<file path="src/rtl/bias_update_unit.sv">
// Training stage for the bias weight table: queues {index, weight} per prediction,
// applies the saturating update on resolve, and drives the table write port.
module bias_update_unit #(
  parameter int DEPTH    = 4,
  parameter int INDEX_W  = 10,
  parameter int WEIGHT_W = 2
) (
  input  logic                     clk,
  input  logic                     rst,
  input  logic                     pred_valid,
  input  logic [INDEX_W-1:0]       pred_index,
  input  logic [WEIGHT_W-1:0]      pred_weight,
  output logic                     pred_ready,
  input  logic                     res_valid,
  input  logic                     res_taken,
  input  logic                     flush,
  output logic                     upd_en,
  output logic [INDEX_W-1:0]       upd_index,
  output logic [WEIGHT_W-1:0]      upd_weight,
  output logic [$clog2(DEPTH):0]   count,
  output logic                     overflow,
  output logic                     underflow
);

  localparam int PTR_W = $clog2(DEPTH);
  localparam int CNT_W = PTR_W + 1;
  localparam logic [CNT_W-1:0]    FULL_CNT = CNT_W'(DEPTH);
  localparam logic [WEIGHT_W:0]   W_ONE    = {{WEIGHT_W{1'b0}}, 1'b1};
  localparam logic [WEIGHT_W:0]   W_MAX    = {1'b0, {WEIGHT_W{1'b1}}};

  logic [INDEX_W-1:0]  r_idx [DEPTH];
  logic [WEIGHT_W-1:0] r_wgt [DEPTH];
  logic [PTR_W-1:0]    r_head;
  logic [PTR_W-1:0]    r_tail;
  logic [CNT_W-1:0]    r_count;
  logic                r_upd_en;
  logic [INDEX_W-1:0]  r_upd_index;
  logic [WEIGHT_W-1:0] r_upd_weight;
  logic                r_overflow;
  logic                r_underflow;

  logic                w_full;
  logic                w_empty;
  logic                w_push;
  logic                w_pop;
  logic [INDEX_W-1:0]  w_head_idx;
  logic [WEIGHT_W-1:0] w_head_wgt;
  logic [WEIGHT_W:0]   w_sum;
  logic [WEIGHT_W-1:0] w_new_wgt;
  logic                w_changed;
  logic [WEIGHT_W-1:0] w_push_wgt;

  assign w_full     = (r_count == FULL_CNT);
  assign w_empty    = (r_count == '0);
  assign w_push     = pred_valid && !w_full && !flush;
  assign w_pop      = res_valid && !w_empty && !flush;
  assign w_head_idx = r_idx[r_head];
  assign w_head_wgt = r_wgt[r_head];

  // Saturating update computed one bit wider so wrap-around is visible in the MSB.
  // NOTE: every always_comb output gets a default first so no path can infer a latch.
  always_comb begin
    w_sum     = '0;
    w_new_wgt = w_head_wgt;
    if (res_taken) begin
      w_sum     = {1'b0, w_head_wgt} + W_ONE;
      w_new_wgt = (w_sum > W_MAX) ? W_MAX[WEIGHT_W-1:0] : w_sum[WEIGHT_W-1:0];
    end else begin
      w_sum     = {1'b0, w_head_wgt} - W_ONE;
      w_new_wgt = w_sum[WEIGHT_W] ? '0 : w_sum[WEIGHT_W-1:0];
    end
  end

  assign w_changed = (w_new_wgt != w_head_wgt);

  // A pushed entry must see the freshest weight for its slot, newest source first.
  always_comb begin
    w_push_wgt = pred_weight;
    if (w_pop && (w_head_idx == pred_index)) begin
      w_push_wgt = w_new_wgt;
    end else if (r_upd_en && (r_upd_index == pred_index)) begin
      w_push_wgt = r_upd_weight;
    end
  end

  // NOTE: queue storage carries no reset; its contents are meaningless while count is 0.
  always_ff @(posedge clk) begin
    if (w_pop) begin
      for (int i = 0; i < DEPTH; i++) begin
        if (r_idx[i] == w_head_idx) begin
          r_wgt[i] <= w_new_wgt;
        end
      end
    end
    if (w_push) begin
      r_idx[r_tail] <= pred_index;
      r_wgt[r_tail] <= w_push_wgt;
    end
  end

  // NOTE: state registers use non-blocking assignments so every reader sees pre-edge values.
  always_ff @(posedge clk) begin
    if (rst) begin
      r_head       <= '0;
      r_tail       <= '0;
      r_count      <= '0;
      r_upd_en     <= 1'b0;
      r_upd_index  <= '0;
      r_upd_weight <= '0;
      r_overflow   <= 1'b0;
      r_underflow  <= 1'b0;
    end else if (flush) begin
      r_head   <= '0;
      r_tail   <= '0;
      r_count  <= '0;
      r_upd_en <= 1'b0;
    end else begin
      if (w_push) r_tail <= r_tail + 1'b1;
      if (w_pop)  r_head <= r_head + 1'b1;
      case ({w_push, w_pop})
        2'b10:   r_count <= r_count + 1'b1;
        2'b01:   r_count <= r_count - 1'b1;
        default: r_count <= r_count;
      endcase
      r_upd_en <= w_pop && w_changed;
      if (w_pop) begin
        r_upd_index  <= w_head_idx;
        r_upd_weight <= w_new_wgt;
      end
      if (pred_valid && w_full) r_overflow  <= 1'b1;
      if (res_valid && w_empty) r_underflow <= 1'b1;
    end
  end

  assign pred_ready = !w_full;
  assign upd_en     = r_upd_en;
  assign upd_index  = r_upd_index;
  assign upd_weight = r_upd_weight;
  assign count      = r_count;
  assign overflow   = r_overflow;
  assign underflow  = r_underflow;

endmodule

</file>
<file path="config.mk">
export PLATFORM = ihp-sg13g2
export DESIGN_NAME = bias_update_unit
export DESIGN_NICKNAME = d
export VERILOG_FILES = /design/src/rtl/bias_update_unit.sv
export SDC_FILE = /design/constraint.sdc
export NUM_CORES = 1
export LEC_CHECK = 0
export ABC_AREA = 1
export BUFFER_PORTS_ARGS = -buffer_cell sg13g2_buf_2
export CORE_UTILIZATION = 60
export CTS_CLUSTER_SIZE = 7
export DETAILED_ROUTE_END_ITERATION = 6
export GPL_TIMING_DRIVEN = 0
export PLACE_DENSITY = 0.92
export SLEW_MARGIN = 20
export SYNTH_ARGS = -nofsm -noshare
export SYNTH_HDL_FRONTEND = slang
export SYNTH_SLANG_ARGS = --single-unit
export TNS_END_PERCENT = 1
</file>
<file path="constraint.sdc">
create_clock -name clk -period 1.68 [get_ports clk]
set_clock_uncertainty 0.1 [all_clocks]
set_input_delay 0.336 -clock clk [delete_from_list [all_inputs] [get_ports clk]]
set_output_delay 0.336 -clock clk [all_outputs]
set_load 0.1 [all_outputs]
</file>
======== Yosys cells after proc, flatten, opt, wreduce, memory -nomap -nowiden ========
Memory sizes are Yosys's and may differ from the RTL's. A register that Yosys moved wholly into a read port is not among the register bits.
Index checks and enable logic that the tools add are counted.
storage, ports and cells
  register bits ........................... 22
  RAM bits ................................ 48
  input bits .............................. 18
  output and inout port bits .............. 19
  word-level logic and storage cells ...... 70
  memories kept ........................... 2
operators by class
  add/subtract/negate cells ............... 6
  $lt $le $gt $ge ......................... 1
  equality and inequality tests ........... 10
  mux-type cells .......................... 24
  bitwise logic cells ..................... 1
  reductions and logical operators ........ 18
memory list
  name   depth  width  read ports  clocked after Yosys merged registers in  write ports  RTL line  source
  r_idx  4      10     5           1                                        1            31        logic [INDEX_W-1:0] r_idx [DEPTH];
  r_wgt  4      2      1           1                                        5            32        logic [WEIGHT_W-1:0] r_wgt [DEPTH];
operator list
  operator                                                       count
  equality test 10 bit                                           6
  two-way mux 2 bit                                              9
  two-way mux 1 bit                                              14
  logical AND 1 bit                                              9
  case mux 3 bit (2 select lines)                                1
  AND reduction 2 bit                                            3
  adder 2 x 1 -> 2 bit, second input constant                    2
  adder 2 x 1 -> 3 bit, second input constant                    1
  adder 3 x 1 -> 3 bit, second input constant                    1
  equality test 3 bit, second input constant                     1
  greater-than comparator 3 x 2 -> 1 bit, second input constant  1
  logical NOT 1 bit                                              3
  logical NOT 3 bit                                              1
  subtractor 2 x 1 -> 3 bit, second input constant               1
  subtractor 3 x 1 -> 3 bit, second input constant               1
  equality test 2 x 1 -> 1 bit, second input constant            1
  equality test 2 bit, second input constant                     1
  inequality test 2 bit                                          1
  nonzero test 2 bit                                             1
  OR reduction 2 bit                                             1
  NOT 1 bit                                                      1

======== Depth between registers and ports, before layout ========
Gate-level depths: netlist (run 1).
  depth in word-level cells ............... 6
  mapped depth ............................ 17
  mapped depth without buffers ............ 14

======== Worst setup path after synthesis (run 1) ========
Ideal clock, no wire load.
  kind .................................... register -> register
  start point ............................. register r_count[0], in the netlist count[0]
  end point ............................... memory r_idx[1][0]
  arrival ................................. 1.799 ns
  required time ........................... 1.458 ns
  path slack .............................. -0.342 ns
  stages on the path, launching flop included .. 9
  period minus slack after synthesis ...... 2.022 ns
  cells stage by stage .................... dfrbpq_1 -> nor2_1 -> nand2_1 -> nand2_2 -> inv_1 -> nand2_1 -> nor2_2 -> buf_2 -> mux2_1
on the way
  cells in the longest elaborated chain, start to end .. 6
RTL lines
  element                                  RTL line  source
  start, declared                          35        logic [CNT_W-1:0] r_count;
  start signal, assigned                   121       2'b10: r_count <= r_count + 1'b1;
  start signal, assigned                   122       2'b01: r_count <= r_count - 1'b1;
  start signal, assigned                   123       default: r_count <= r_count;
  equality test 3 bit                      53        assign w_full = (r_count == FULL_CNT);
  logical NOT 1 bit                        n/a
  via pred_ready                           13        output logic pred_ready,
  logical AND 1 bit (2 in a row)           55        assign w_push = pred_valid && !w_full && !flush;
  two-way mux 1 bit                        95        if (w_push) begin
  two-way mux 1 bit (not written as such)  96        r_idx[r_tail] <= pred_index;
  end, declared                            31
The timed path passes the listed nets, and every way through them passes these cells.

==> results.json, run 1 <==
{
  "status": "finished with violations",
  "failed_checks": "fanout limit, setup timing",
  "synth_warnings": 1,
  "cp_max_fo": 8,
  "clockBufferDepth": 2,
  "antenna_found_initial": 0,
  "final-hold-violation-count": 0,
  "rsz0062_at_grt": "true",
  "finalMaxSlewViolations": 0,
  "grt_pass1_vias": 5051,
  "fin_ws_ps": -276.6,
  "num_rows": 30,
  "clock_latency_ps": 350,
  "gp_congestion": 0.5226,
  "num_vias": 5491,
  "grtUsageTotal_pct": 14.16,
  "antenna_cells": 0,
  "routedWlPerCell_um": 30.78,
  "ant_nets": 0,
  "htreeDepth": 4,
  "pre_cts_ws_ps": -609.7,
  "drc_errors": 0,
  "ios": 37,
  "cts.sinks": 72,
  "drive_gt1_share_pct": 18.29,
  "hold_class": "input pin to flip-flop",
  "grt_pass1_wl_um": 36190,
  "cp-start-kind": "flip-flop",
  "seq_area_frac_synth_pct": 43.48,
  "worst_ep_arrival_time_ps": 2080,
  "period_needed_ps": 1957,
  "grt-ovfl-total": 0,
  "setup_viol": 8,
  "netlist_area_sq_um": 8112,
  "finalCritPeriodShare_pct": 116.5,
  "synthCells": 601,
  "cp.required_ps": 1810,
  "cts_buffers": 17,
  "cts_tree": "built",
  "ys_ff_latch": 72,
  "drt-initial-drc-count": 832,
  "drt-total-wl_um": 24900,
  "stdcell_count": 809,
  "critPathKind": "flip-flop to flip-flop",
  "final_core_util_pct": 79.28,
  "relSlewSlack_pct": 89.63,
  "place_inst": 729,
  "synthDistinctLibCells": 30,
  "drv_fanout": 1,
  "coreArea_sq_um": 13120,
  "cp-end-kind": "flip-flop",
  "buffer_ports.inserted": 34,
  "power.density_nw_per_um2": 457.8,
  "die-area_sq_um": 22880,
  "initial_core_util_pct": 61.84,
  "fillCellCount": 484,
  "syn_area_per_cell_sq_um": 13.50,
  "nWellTaps": 0,
  "crit_path_top_delay_cell": "dfrbpq_2",
  "drt-pass1-iter-count": 5,
  "grt_max_degree": 17,
  "cap_violations": 0,
  "fp.dieH_um": 151.3,
  "ctsHoldBuffers": 0,
  "viasPerCell": 6.787,
  "worst_pin_slew_ps": 259.9,
  "area_growth_pct": 28.20,
  "leakage_nw": 255.0,
  "dieWidth_um": 151.3,
  "dp_hpwl_um": 14910,
  "max_stage_delay_ps": 240,
  "fin_nets": 814,
  "cts_root_buf": "buf_4",
  "r2r_slack_ps": -280,
  "path_clk_slew_ps": 30,
  "fmax_mhz": 511.1,
  "irDropWorstVdd_v": 0.006633,
  "path_cells": "buf_16, inv_8, buf_16, buf_16, nand2_1, nand3_1, nand2_2, buf_8, xnor2_1, nor2_1, nand2_2, nor3_2, buf_1, nand2_1, nor2b_2, nand2_2"
}
[flip-flops by register name (all words and copies together) (netlist names), 2 cells and up, named ones only]
register	cells
r_tail	2
upd_weight	2
r_idx	40
count	3
r_head	2
upd_index	10
r_wgt	8
[cell families (layout without fill, tap and decap cells)]
family	Yosys count	after routing	synth area share, %
AOI/OAI and AO/OA	101	101	11.38
xor gates and xnor gates	25	25	4.473
buffers and inverters	74	211	7.493
DFF	72	72	43.48
muxes	3	3	0.6710
other	1	72	0.08947
and+or+nand+nor	325	325	32.41
[power by group]
group	total (mW)	switching (mW)	internal, mW
Sequential	2.58	0.0997	2.48
Combinational	0.853	0.541	0.312
Clock	1.33	0.549	0.781
[Yosys cell counts]
library cell	number	area share, %
a21o_1	1	0.16
o21ai_1	36	4.0
buf_4	2	0.36
nand2_2	12	1.6
xnor2_1	22	3.9
buf_2	5	0.56
nor2_2	6	0.81
nand2b_2	1	0.18
nor2b_1	10	1.1
nand3b_1	1	0.16
nand2b_1	4	0.45
buf_8	3	0.87
nand4_1	3	0.40
or2_1	2	0.22
a21oi_1	62	6.9
inv_1	49	3.3
nor4_1	1	0.13
nor2_1	78	7.0
nand2_1	133	12
nand3_1	52	5.8
xor2_1	3	0.54
buf_1	12	1.1
inv_8	1	0.22
tiehi	1	0.089
nor3_2	2	0.40
buf_16	2	1.1
nor3_1	20	2.2
a22oi_1	2	0.27
dfrbpq_1	72	43
mux2_1	3	0.67
[cell usage in the layout (no fill, tap or decap), types with 5 or more instances in the layout]
cell and count:
nand2_1 117, tiehi 72, nor2_1 71, dfrbpq_1 67, buf_1 65, a21oi_1 61
inv_1 56, nand3_1 52, buf_2 47, o21ai_1 36, nand2_2 28, buf_8 28
xnor2_1 22, nor3_1 14, nor2_2 13, nor2b_1 8, buf_4 8, nor3_2 8
buf_16 5, dfrbpq_2 5
[stage by stage]
stage	total power, mW	area [sq um]	TNS [ps]	hold WS [ps]
after floorplan	3.007	8637	0	176.6
after global placement	3.147	8945	-198.0	175.9
after detailed placement	3.192	9112	-7857	179.7
after CTS	4.585	10180	-3.648	29.90
after global routing	4.889	10400	-2364	27.36
final	4.761	10400	-1947	41.29
[final cells by class]
cell class / count / area [sq um] / share of cell area [%]
inverter: 50 / 286.7 / 2.756
tie: 72 / 522.5 / 5.024
buffer: 22 / 290.3 / 2.791
timing repair buffer: 107 / 1168 / 11.24
sequential: 72 / 3536 / 34.00
clock buffer: 24 / 442.7 / 4.257
clock inverter: 8 / 43.55 / 0.4187
multi-input combinational: 454 / 4110 / 39.52
[final timing paths]
| kind | startpoint | to | cells past startpoint |
|---|---|---|---|
| setup reg to reg | flip-flop | r_wgt[1][1]$_DFFE_PP_ | 16 |
| hold reg to reg | underflow$_SDFFE_PP0P_ | underflow$_SDFFE_PP0P_ | 2 |
| setup / recovery | flip-flop | r_wgt[1][1]$_DFFE_PP_ | 16 |
| hold / removal | rst | upd_index[1]$_SDFFE_PP0P_ | 2 |
[critical path: cells and delay by family (launching register included)]
family | cells | cell delay [ps]
buf+inv | 6 | 490
xor+xnor | 1 | 70
simple gates | 9 | 930
flops | 1 | 240
[routing by layer]
layer	up-vias	routed length (um)	track usage, %	share of wire, %
Metal3	708	9270	18.92	37
Metal2	2386	10170	35.21	41
Metal4	50	5208	5.226	21
Metal1	2347	-	-	-
Metal5	-	253	0	1.0
[timing repair]
| action | CTS | global route |
|---|---|---|
| setup buffers | 39 | 11 |
| pin swaps | 21 | 24 |
| resized for setup | 45 | 32 |
| setup endpoints to repair | 11 | 46 |
| endpoints found under the hold margin | 0 | 0 |
Note: power is estimated with default switching activity, not from simulation.
==> inputs of run 2 (changes only) <==
--- a/config.mk
+++ b/config.mk
@@ -12,7 +12,6 @@
 export DETAILED_ROUTE_END_ITERATION = 6
 export GPL_TIMING_DRIVEN = 0
 export PLACE_DENSITY = 0.92
-export SLEW_MARGIN = 20
 export SYNTH_ARGS = -nofsm -noshare
 export SYNTH_HDL_FRONTEND = slang
 export SYNTH_SLANG_ARGS = --single-unit
==> constraint.sdc (replaced) <==
create_clock -name clk -period 2.42 [get_ports clk]
set_clock_uncertainty 0.1 [all_clocks]
set_input_delay 0.484 -clock clk [delete_from_list [all_inputs] [get_ports clk]]
set_output_delay 0.484 -clock clk [all_outputs]
set_load 0.1 [all_outputs]
==> results.json, run 2 (synthesis gave the netlist of run 1 again) <==
{
  "status": "finished with violations",
  "failed_checks": "fanout limit",
  "coreArea_sq_um": 13120,
  "wl_metal2_um": 9020,
  "relSlewSlack_pct": 84.58,
  "period_needed_ps": 2259,
  "drt-initial-drc-count": 570,
  "routed-wl-metal3_um": 7844,
  "clock_latency_ps": 340,
  "cp_max_fo": 8,
  "cp-start-kind": "flip-flop",
  "fmax_mhz": 442.6,
  "layout.cells.most_common": "nand2_1",
  "routedWlPerCell_um": 25.63,
  "ctsHoldBuffers": 0,
  "finalMaxSlewViolations": 0,
  "fp.dieH_um": 151.3,
  "fillCellCount": 589,
  "dp_hpwl_um": 15180,
  "dieWidth_um": 151.3,
  "cts_tree": "built",
  "buffer_ports.inserted": 34,
  "ant_nets": 0,
  "grt_pass1_wl_um": 30430,
  "worstRegToRegCells": 16,
  "worst_pin_slew_ps": 386.5,
  "clockBufferDepth": 2,
  "largest_reg_flops": 40,
  "die-area_sq_um": 22880,
  "cts_buffers": 17,
  "cts_root_buf": "buf_4",
  "crit_path_top_delay_cell": "dfrbpq_1",
  "setup_viol": 0,
  "grt_max_degree": 17,
  "antenna_cells": 0,
  "gp_congestion": 0.5264,
  "drt-pass1-iter-count": 5,
  "ios": 37,
  "hold_class": "flip-flop to flip-flop",
  "drive_gt1_share_pct": 11.52,
  "pre_cts_ws_ps": 118.3,
  "path_depth": 16,
  "cp-end-kind": "flip-flop",
  "htreeDepth": 4,
  "final_cell_mix": "133 x nand2_1, 78 x nor2_1, 72 x dfrbpq_1, 72 x tiehi, 62 x a21oi_1",
  "path_clk_slew_ps": 30,
  "finalCritPeriodShare_pct": 93.35,
  "num_vias": 4734,
  "fin_tns_setup_ps": 0,
  "place_inst": 729,
  "worst_ep_arrival_time_ps": 2370,
  "power.density_nw_per_um2": 322.9,
  "stdcell_count": 755,
  "largest-register": "r_idx",
  "path_cells": "buf_16, buf_2, inv_8, buf_16, buf_1, nand2_1, nand3_1, nand2_2, buf_1, nor2_1, a21oi_1, nand3_1, nor3_2, nor3_1, nor2b_1, nand2_1",
  "final_cell_area_sq_um": 9555,
  "critPathKind": "flip-flop to flip-flop",
  "placed_area_sq_um": 9103,
  "min_path_cells": 2,
  "final-hold-violation-count": 0,
  "max_stage_delay_ps": 210,
  "area_growth_pct": 17.78,
  "num_rows": 30,
  "cp.required_ps": 2530,
  "irDropWorstVdd_v": 0.01269,
  "viasPerCell": 6.270,
  "grtUsageTotal_pct": 11.73,
  "grt-ovfl-total": 0,
  "antenna_found_initial": 0,
  "cts.sinks": 72,
  "drv_fanout": 1,
  "rsz0062_at_grt": "false",
  "crit_buf_inv": 6,
  "worst_path_dominant_cell_family": "simple AND/OR/NAND/NOR gates",
  "initial_core_util_pct": 61.84,
  "metal4_length_um": 2445,
  "grt_pass1_vias": 4408,
  "fin_ws_ps": 160.8,
  "nWellTaps": 0,
  "leakage_nw": 280.9,
  "cap_violations": 0,
  "drt-total-wl_um": 19350,
  "drc_errors": 0,
  "fin_nets": 767
}
[run 2: cell types whose count changed in the layout (fill, tap and decap cells not counted), sizes merged]
cell / previous run / this run
buf: 153 / 99
[run 2: worst paths after layout]
check	from	end	slack, ps
hold / removal	underflow$_SDFFE_PP0P_	underflow$_SDFFE_PP0P_	200
setup / recovery	flip-flop	r_wgt[1][1]$_DFFE_PP_	160
hold reg to reg	underflow$_SDFFE_PP0P_	underflow$_SDFFE_PP0P_	200
setup reg to reg	flip-flop	r_wgt[1][1]$_DFFE_PP_	160
[run 2: repair_timing]
| item | CTS | global route |
|---|---|---|
| gates resized for setup | 0 | 1 |
| endpoints found under the setup margin | 0 | 6 |
| setup buffers | 0 | 1 |
[run 2: area by class of cell]
| type | instances | area (sq um) | share of cell area (%) |
|---|---|---|---|
| buffer | 24 | 323.0 | 3.380 |
| clock buffer | 17 | 391.9 | 4.102 |
| clock inverter | 8 | 43.55 | 0.4558 |
| inverter | 50 | 284.9 | 2.981 |
| multi-input combinational | 454 | 3970 | 41.55 |
| sequential | 72 | 3527 | 36.92 |
| tie | 72 | 522.5 | 5.469 |
| timing repair buffer | 58 | 491.7 | 5.146 |
[run 2: stage by stage]
stage	hold slack, ps	util [%]	power (mW)
2_1_floorplan	176.6	-	2.087
4_1_cts	186.0	72.71	3.072
6_report	199.1	72.84	3.086
3_3_place_gp	177.1	68.12	2.184
5_1_grt	178.5	72.84	3.192
3_5_place_dp	183.9	69.39	2.217
[run 2: power by group]
| group | switching, mW | total, mW | internal (mW) |
|---|---|---|---|
| registers | 0.0607 | 1.78 | 1.72 |
| clock network | 0.349 | 0.857 | 0.508 |
| logic | 0.295 | 0.447 | 0.151 |
| total | 0.705 | 3.09 | 2.38 |
[run 2: worst register-to-register path: stages, from the launching register on]
cell,delay [ps]
dfrbpq_1,210
buf_16,90
buf_2,160
inv_8,50
buf_16,70
buf_1,170
nand2_1,70
nand3_1,140
nand2_2,70
buf_1,210
nor2_1,80
a21oi_1,120
nand3_1,120
nor3_2,200
nor3_1,80
nor2b_1,90
nand2_1,80
[run 2: per-layer routing]
| layer | GRT usage [%] | part of all wire [%] |
|---|---|---|
| Metal2 | 30.88 | 47 |
| Metal3 | 16.44 | 41 |
| Metal4 | 1.603 | 13 |
| Metal5 | 0 | 0.20 |
